**src/rtl/fetch_unit.sv**
```systemverilog
// -----------------------------------------------------------------------------
// fetch_unit
//
// Instruction fetch front end. It issues one request at a time to an
// instruction memory, hands each returned instruction to decode with its PC,
// and steers the fetch stream on traps, exception returns and redirects.
// It also holds the exception PC/cause registers (mepc/mcause).
//
// Ports
//   clk           in   sole clock, rising edge
//   resetb        in   asynchronous active-low reset
//   im_req        out  fetch request (held until im_ack)
//   im_addr       out  fetch address (stable while a request is open)
//   im_ack        in   instruction returned this cycle
//   im_do         in   instruction data
//   fd_valid      out  instruction valid to decode
//   fd_instr      out  instruction to decode
//   fd_pc         out  PC of fd_instr
//   fd_stall      in   decode not accepting
//   redir_valid   in   branch/jump redirect
//   redir_target  in   redirect address
//   redir_src_pc  in   PC of the redirecting instruction
//   trap_valid    in   exception from execute
//   trap_pc       in   faulting PC
//   trap_cause    in   cause code
//   mret          in   return from exception
//   mepc          out  exception PC register
//   mcause        out  exception cause register
//
// Flush priority is trap_valid > mret > redir_valid. A redirect to a target
// that is not IALIGN-aligned is turned into a trap with cause 0. IALIGN must
// be 2 or 4.
// -----------------------------------------------------------------------------
module fetch_unit #(
  parameter int unsigned     XLEN         = 32,
  parameter logic [XLEN-1:0] RESET_VECTOR = 32'h0000_0000,
  parameter logic [XLEN-1:0] TRAP_VECTOR  = 32'h0000_0004,
  parameter int unsigned     IALIGN       = 4
) (
  input  logic            clk,
  input  logic            resetb,
  output logic            im_req,
  output logic [XLEN-1:0] im_addr,
  input  logic            im_ack,
  input  logic [31:0]     im_do,
  output logic            fd_valid,
  output logic [31:0]     fd_instr,
  output logic [XLEN-1:0] fd_pc,
  input  logic            fd_stall,
  input  logic            redir_valid,
  input  logic [XLEN-1:0] redir_target,
  input  logic [XLEN-1:0] redir_src_pc,
  input  logic            trap_valid,
  input  logic [XLEN-1:0] trap_pc,
  input  logic [XLEN-1:0] trap_cause,
  input  logic            mret,
  output logic [XLEN-1:0] mepc,
  output logic [XLEN-1:0] mcause
);

  localparam logic [XLEN-1:0] ALIGN_STEP = XLEN'(IALIGN);
  localparam logic [XLEN-1:0] ALIGN_MASK = XLEN'(IALIGN - 1);

  typedef enum logic [1:0] {
    S_BOOT,
    S_FETCH,
    S_HOLD
  } state_t;

  state_t          r_state;
  logic            r_req;
  logic [XLEN-1:0] r_pc;         // address of the open (or next) fetch
  logic            r_pend_valid; // flush seen while a fetch was open
  logic [XLEN-1:0] r_pend_pc;    // where to fetch once that fetch returns
  logic            r_fd_valid;
  logic [31:0]     r_fd_instr;
  logic [XLEN-1:0] r_fd_pc;
  logic [XLEN-1:0] r_mepc;
  logic [XLEN-1:0] r_mcause;

  logic            w_ack;
  logic            w_stalled;
  logic            w_flush;
  logic            w_redir_misaligned;
  logic [XLEN-1:0] w_flush_pc;
  logic            w_csr_we;
  logic [XLEN-1:0] w_csr_epc;
  logic [XLEN-1:0] w_csr_cause;

  assign w_ack     = r_req & im_ack;
  assign w_stalled = r_fd_valid & fd_stall;

  // Flush resolution: pick the winning event, its target and any CSR write.
  // NOTE: every signal written here gets a default first, so no latch can be
  // inferred whichever branch is taken.
  always_comb begin
    w_flush            = trap_valid | mret | redir_valid;
    w_redir_misaligned = redir_valid & ((redir_target & ALIGN_MASK) != '0);
    w_flush_pc         = redir_target;
    w_csr_we           = 1'b0;
    w_csr_epc          = trap_pc;
    w_csr_cause        = trap_cause;
    if (trap_valid) begin
      w_flush_pc = TRAP_VECTOR;
      w_csr_we   = 1'b1;
    end else if (mret) begin
      w_flush_pc = r_mepc;
    end else if (w_redir_misaligned) begin
      w_flush_pc  = TRAP_VECTOR;
      w_csr_we    = 1'b1;
      w_csr_epc   = redir_src_pc;
      w_csr_cause = '0;
    end
  end

  // NOTE: all state here uses nonblocking assignments so every register
  // samples the pre-edge values and update order within the block is moot.
  always_ff @(posedge clk or negedge resetb) begin
    if (!resetb) begin
      r_state      <= S_BOOT;
      r_req        <= 1'b0;
      r_pc         <= RESET_VECTOR;
      r_pend_valid <= 1'b0;
      r_pend_pc    <= '0;
      r_fd_valid   <= 1'b0;
      r_fd_instr   <= '0;
      r_fd_pc      <= '0;
      r_mepc       <= '0;
      r_mcause     <= '0;
    end else begin
      case (r_state)
        S_BOOT: begin
          // Any im_ack seen here belongs to a fetch abandoned by reset.
          r_state <= S_FETCH;
          r_req   <= 1'b1;
        end

        S_FETCH: begin
          if (w_flush) begin
            r_fd_valid <= 1'b0;
            if (w_ack) begin
              // The returning instruction is on the wrong path: drop it and
              // request the new target right away.
              r_pc         <= w_flush_pc;
              r_pend_valid <= 1'b0;
            end else begin
              // The memory still owes us an answer for im_addr, so keep the
              // request stable and park the target; a later flush overwrites.
              r_pend_valid <= 1'b1;
              r_pend_pc    <= w_flush_pc;
            end
          end else if (w_ack) begin
            if (r_pend_valid) begin
              r_pc         <= r_pend_pc;
              r_pend_valid <= 1'b0;
              r_fd_valid   <= 1'b0;
            end else if (w_stalled) begin
              // No room for this instruction; pc is not advanced, so it is
              // fetched again once decode drains.
              r_state <= S_HOLD;
              r_req   <= 1'b0;
            end else begin
              r_fd_valid <= 1'b1;
              r_fd_instr <= im_do;
              r_fd_pc    <= r_pc;
              r_pc       <= r_pc + ALIGN_STEP;
            end
          end else if (!w_stalled) begin
            r_fd_valid <= 1'b0;
          end
        end

        S_HOLD: begin
          if (w_flush) begin
            r_fd_valid <= 1'b0;
            r_pc       <= w_flush_pc;
            r_state    <= S_FETCH;
            r_req      <= 1'b1;
          end else if (!fd_stall) begin
            r_fd_valid <= 1'b0;
            r_state    <= S_FETCH;
            r_req      <= 1'b1;
          end
        end

        default: begin
          r_state <= S_BOOT;
          r_req   <= 1'b0;
        end
      endcase

      if (w_csr_we && (r_state != S_BOOT)) begin
        r_mepc   <= w_csr_epc;
        r_mcause <= w_csr_cause;
      end
    end
  end

  assign im_req   = r_req;
  assign im_addr  = r_pc;
  assign fd_valid = r_fd_valid;
  assign fd_instr = r_fd_instr;
  assign fd_pc    = r_fd_pc;
  assign mepc     = r_mepc;
  assign mcause   = r_mcause;

endmodule

```
**config.mk**
```make
export PLATFORM = ihp-sg13g2
export DESIGN_NAME = fetch_unit
export DESIGN_NICKNAME = d
export VERILOG_FILES = /design/src/rtl/fetch_unit.sv
export SDC_FILE = /design/constraint.sdc
export NUM_CORES = 1
export LEC_CHECK = 0
export ABC_AREA = 1
export BUFFER_PORTS_ARGS = -buffer_cell sg13g2_buf_2
export CORE_MARGIN = 20
export CORE_UTILIZATION = 57
export CTS_BUF_LIST = sg13g2_buf_4
export CTS_CLUSTER_DIAMETER = 50
export DETAILED_ROUTE_END_ITERATION = 10
export GPL_ROUTABILITY_DRIVEN = 0
export PLACE_DENSITY = 0.87
export SYNTH_ARGS = -nofsm -noshare
export SYNTH_HDL_FRONTEND = slang
export SYNTH_SLANG_ARGS = --single-unit
```
**constraint.sdc**
```tcl
create_clock -name clk -period 4.2 [get_ports clk]
set_input_delay 0.42 -clock clk [delete_from_list [all_inputs] [get_ports clk]]
set_output_delay 0.42 -clock clk [all_outputs]
set_load 0.05 [all_outputs]
```
==> results of run 1 <==
cell type report:
| type | instances | area [sq um] | area share |
|---|---|---|---|
| flip-flops and latches | 196 | 9602 | 0.4551 |
| repair buffers | 440 | 3788 | 0.1796 |
| clock buffers | 49 | 711.2 | 0.03371 |
| clock inverters | 4 | 21.77 | 0.001032 |
| inverters | 105 | 584.2 | 0.02769 |
| multi-input cells | 609 | 6389 | 0.3028 |
through the flow:
stage          utilization  worst slack [ns]
3_3_place_gp        0.6928             1.498
5_1_grt             0.7177            0.8843
3_5_place_dp        0.6928             1.269
4_1_cts             0.7177             1.241
2_1_floorplan            -             1.631
6_report            0.7177             1.186
power groups by stage:
stage	clock network [W]	logic (W)	registers [W]
finish	0.000851	0.00103	0.00296
global route	0.000931	0.00109	0.00298
CTS	0.000859	0.00104	0.00297
detailed placement	0	0.00103	0.00299
global placement	0	0.00102	0.00298
floorplan	0	0.000266	0.00337
cells by family (layout without fill, tap and decap cells):
family | count (synthesis) | after routing | share of synthesized area
AND/OR/NAND/NOR | 253 | 253 | 0.1191
AO/OA/AOI/OAI | 239 | 239 | 0.1316
flip-flops | 196 | 196 | 0.5606
buffers and inverters | 168 | 598 | 0.06642
multiplexers | 109 | 109 | 0.1155
XOR/XNOR | 8 | 8 | 0.006780
sequential cells by signal (all words and copies together) (netlist names):
signal        count
mepc             32
r_pend_pc        32
fd_instr         32
im_addr          32
mcause           32
r_pend_valid      1
fd_pc            32
fd_valid          1
r_state           2
cells in the mapped netlist:
library cell,n
a21o_1,8
a21oi_1,85
a21oi_2,1
a221oi_1,2
a22oi_1,23
and2_1,4
and3_1,2
buf_1,56
buf_4,2
buf_8,5
dfrbpq_1,196
inv_1,100
inv_2,4
inv_4,1
mux2_1,109
nand2_1,136
nand2_2,1
nand2b_1,4
nand3_1,48
nand4_1,4
nor2_1,39
nor2b_1,3
nor3_1,5
nor3_2,6
nor4_1,1
o21ai_1,120
xnor2_1,8
routing by layer:
layer / share of wire / GRT usage / up-vias
Metal5: 0.000051 / 0 / -
Metal4: 0.020 / 0 / 2
Metal3: 0.51 / 0.2049 / 171
Metal2: 0.47 / 0.2550 / 3658
Metal1: - / - / 4287
worst max-delay path, delay by kind of cell, from the launching register on:
kind / cells / cell delay (ns)
compound gates: 1 / 0.06
simple gates: 15 / 2.59
flops: 1 / 0.23
final timing paths:
check                          startpoint       endpoint  depth (start not counted)
max in group asynchronous          resetb  r_pend_pc[10]                          5
setup / recovery               im_addr[2]    im_addr[31]                         16
setup reg to reg               im_addr[2]    im_addr[31]                         16
min in group asynchronous          resetb    fd_instr[2]                          2
hold reg to reg                 fd_pc[18]      fd_pc[18]                          2
hold / removal             trap_cause[16]     mcause[16]                          3
==> summary.txt, run 1 <==
Status = finished with violations
Violated checks = max-fanout violations
Fin cells = 1403
Clock share of power = 0.176
Max-cap violations = 0
Yosys warnings = 1
Core area = 29390 sq um
R2R setup slack = 1.19 ns
Cell count after synthesis = 973
Area after DPL = 20360 sq um
DR vias/cell = 5.786
CTS max path bufs = 3
# Post-CTS Setup Buffers = 0
DRC = 0
Share of layout cells above drive strength 1 = 0.2780
Yosys top cell by area = dfrbpq_1
Full die area = 45520 sq um
RSZ-0062 raised after global routing = false
Syn avg cell area = 17.60 sq um
Post_cts resized = 0
Die X = 213.3 microns
Worst-path cell with the longest stage delay = nand4_1
Sw Pwr = 0.001231 W
CTS sink count = 196
Initial core utilization = 0.5827
ANT cells = 0
Worst VDD drop = 3000 uV
Comb power frac = 0.213
CTS H-tree lvls = 5
Worst Setup End Kind = flop
Most frequent cells in the layout = buf_2, dfrbpq_1, nand2_1
Initial antenna violation count = 0
Setup skew after layout = 0.01233 ns
Hold WS = 0.1883 ns
Placed cell count = 1350
HP Class = in2reg
Critical Path Most Common Cell = nor3_2
Root Buffer Master = buf_4
Largest net degree at the start of global routing = 17
Area grow syn2layout = 23.17%
Slew Viols, Final = 0
# IOs = 329
Tap cell count = 0
Vias in the first global route = 8491
Post-DP HPWL = 32.75 mm
Slowest cell delay on critical path = 0.29 ns
Metal3 WL post-DR = 20.19 mm
Final Hold Fails = 0
Crit Path Max Fanout = 5
Initial DRC Count = 453
Sequential area share after synthesis = 0.5606
CP startpoint kind = flop
Synth cell types = 27
Routed WL = 39.58 mm
Total gr overflow = 0
Final count of negative-setup-slack endpoints = 0
Total track usage = 0.1138
Power Total = 0.004846 W
Die height = 213.3 microns
Net count after synthesis = 1140
Reg power frac = 0.612
Share of the synthesized area in the top cell type = 0.5606
First-pass GRT wire length = 59.08 mm
Num rows = 45
CTS tree = done
Worst-Skew Late Latency = 0.40 ns
Port bufs = 328
Period minus WS final = 3.014 ns
Routed Antenna Nets = 0
Metal2 wire length = 18.62 mm
Commonest non-fill, non-tap cell in the layout = buf_2
Worst-path clk slew = 0.04 ns
Finished Cell Area = 21100 sq um
Fmax = 331.8 MHz
Pins over their fanout limit = 1
Post-Syn Area = 17130 sq um
Switch share = 0.2540
WP data arrival = 3.29 ns
Drt pass-1 iters = 4
Fin crit share = 0.7175
Required @ worst endpoint = 4.48 ns
TritonCTS Buffers = 49
TNS Setup = 0 ns
Kind of critical path = reg2reg
Metal4 WL = 772 microns
Filler instances = 1287
Slew HR = 0.8332
Layout net count = 1568
Yosys reg bits = 196
Synth top area cells = dfrbpq_1, mux2_1, o21ai_1
Leakage = 669.6 nW
Power Density = 229.7 nW/um^2
Total number of vias = 8118
Post-detailed-route wirelength per cell = 28.21 microns
Critical-path cell list = nand2_2 > nor3_2 > nand4_1 > nor3_2 > nand4_1 > nor3_2 > nand4_1 > nor3_2 > nand3_1 > nor3_2 > nand3_1 > nor3_2 > nand3_1 > nand3_1 > nand2_1 > a21oi_2
Worst Tran Pin Value = 0.4182 ns
CTS Hold Bufs = 0
Int Pwr = 0.003614 W
(Power assumes the default switching activity.)
==> run 2: changes to the inputs <==
--- a/config.mk
+++ b/config.mk
@@ -8,12 +8,12 @@
 export ABC_AREA = 1
 export BUFFER_PORTS_ARGS = -buffer_cell sg13g2_buf_2
 export CORE_MARGIN = 20
-export CORE_UTILIZATION = 57
+export CORE_UTILIZATION = 48
 export CTS_BUF_LIST = sg13g2_buf_4
 export CTS_CLUSTER_DIAMETER = 50
 export DETAILED_ROUTE_END_ITERATION = 10
 export GPL_ROUTABILITY_DRIVEN = 0
-export PLACE_DENSITY = 0.87
+export PLACE_DENSITY = 0.78
 export SYNTH_ARGS = -nofsm -noshare
 export SYNTH_HDL_FRONTEND = slang
 export SYNTH_SLANG_ARGS = --single-unit
==> constraint.sdc (replaced) <==
create_clock -name clk -period 2.6 [get_ports clk]
set_input_delay 0.26 -clock clk [delete_from_list [all_inputs] [get_ports clk]]
set_output_delay 0.26 -clock clk [all_outputs]
set_load 0.05 [all_outputs]
==> summary.txt, run 2 (synthesis gave the netlist of run 1 again) <==
Status = finished with violations
Violated checks = max-fanout violations
Max-cap violations = 0
Drt pass-1 iters = 4
R2R Path Start = im_addr[3]
Initial core utilization = 0.4902
Fin crit share = 0.9632
Int Pwr = 0.005854 W
Required @ worst endpoint = 2.88 ns
Final count of negative-setup-slack endpoints = 0
Post-DP HPWL = 33.48 mm
ANT cells = 0
Power Density = 366.1 nW/um^2
Largest net degree at the start of global routing = 17
DRC = 0
Fmax = 399.3 MHz
Crit Path Max Fanout = 5
Setup skew after layout = 0.01396 ns
CTS tree = done
Reg power frac = 0.607
Worst VDD drop = 10760 uV
TNS Setup = 0 ns
Leakage = 979.1 nW
Pre-CTS WS = -0.002704 ns
Slew Viols, Final = 0
Sw Pwr = 0.002028 W
Pins over their fanout limit = 1
Routed WL = 40.92 mm
Layout Utilization = 0.6162
Worst hold start = trap_cause[26]
TritonCTS Buffers = 49
CTS sink count = 196
# IOs = 329
Root Buffer Master = buf_4
Num rows = 49
Share of layout cells above drive strength 1 = 0.2737
Placed cell count = 1367
First-pass GRT wire length = 59.98 mm
Period minus WS final = 2.504 ns
Worst Slack Setup Final = 0.09557 ns
Area grow syn2layout = 25.71%
CTS max path bufs = 3
Kind of critical path = reg2reg
Worst-path clk slew = 0.05 ns
Die height = 228.9 microns
Routed Antenna Nets = 0
Total gr overflow = 0
WP data arrival = 2.78 ns
Worst-Skew Late Latency = 0.40 ns
Vias in the first global route = 8618
RSZ-0062 raised after global routing = true
Commonest non-fill, non-tap cell in the layout = buf_2
Initial DRC Count = 453
Core area = 34940 sq um
CP startpoint kind = flop
Worst Tran Pin Value = 0.3551 ns
Full die area = 52400 sq um
Fin cells = 1447
Layout net count = 1612
Total number of vias = 8160
Final Hold Fails = 0
Clock share of power = 0.178
Post-detailed-route wirelength per cell = 28.28 microns
Initial antenna violation count = 0
Total track usage = 0.1005
Switch share = 0.2573
Slew HR = 0.8584
Comb power frac = 0.214
Worst Setup End Kind = flop
Die X = 228.9 microns
Tap cell count = 0
Finished Cell Area = 21530 sq um
HP Class = in2reg
DR vias/cell = 5.639
Port bufs = 328
Worst Setup SP = im_addr[3]
CTS H-tree lvls = 5
Most frequent cells in the layout = buf_2, dfrbpq_1, buf_1
Area after DPL = 20500 sq um
## run 2: final cells by class
| type | count | area [sq um] |
|---|---|---|
| Clock inverter | 4 | 21.77 |
| Clock buffer | 49 | 711.2 |
| Sequential cell | 196 | 9605 |
| Multi-Input combinational cell | 609 | 6389 |
| Inverter | 105 | 584.2 |
| Fill cell | 1771 | 13410 |
| Timing Repair Buffer | 484 | 4220 |
## run 2: timing repair
action,in CTS,in global routing
gates resized for setup,0,2
setup buffers,1,15
hold buffers,0,11
setup endpoints to repair,2,6
endpoints found under the hold margin,0,11
pin swaps,1,10
## run 2: path summary, 6_finish.rpt
path / cells past startpoint / slack (ns) / end
max: 17 / 0.1 / im_addr[31]
min: 3 / 0.03 / mcause[26]
max reg2reg: 17 / 0.1 / im_addr[31]
min reg2reg: 2 / 0.29 / fd_pc[10]
max in group asynchronous: 5 / 1.60 / mcause[31]
min in group asynchronous: 1 / 0.10 / fd_pc[23]
## run 2: per-stage QoR
step / hold WS [ns] / power (W)
final: 0.03138 / 0.007883
after global routing: 0.0008158 / 0.008164
after CTS: 0.01167 / 0.007886
after detailed placement: 0.2808 / 0.006510
after global placement: 0.2767 / 0.006477
after floorplan: 0.2802 / 0.005880
## run 2: worst max-delay path, cell delays in order (launching register included)
cell,delay [ns]
dfrbpq_2,0.21
nand2_2,0.08
nor3_2,0.15
nand4_1,0.20
nor3_2,0.17
nand4_1,0.13
buf_2,0.11
nor3_2,0.08
nand4_1,0.16
nor3_2,0.13
nand3_1,0.16
nor3_2,0.16
nand3_1,0.15
nor3_2,0.18
nand3_1,0.12
nand3_1,0.06
nand2_1,0.07
a21oi_2,0.06
## run 2: power groups by stage
| stage | registers [W] | logic [W] | clock network, W |
|---|---|---|---|
| after global placement | 0.00482 | 0.00165 | 0 |
| after global routing | 0.00482 | 0.00179 | 0.00155 |
| after detailed placement | 0.00484 | 0.00167 | 0 |
| after CTS | 0.00479 | 0.00168 | 0.00142 |
| after floorplan | 0.00545 | 0.000430 | 0 |
| final | 0.00479 | 0.00169 | 0.00141 |
## run 2: per-layer routing
metal	up-vias	global-route usage	routed length, microns	share of wire
Metal3	107	0.1882	21370	0.52
Metal2	3684	0.2157	19110	0.47
Metal1	4367	-	-	-
Metal5	-	0	2	0.000049
Metal4	2	0	433	0.011
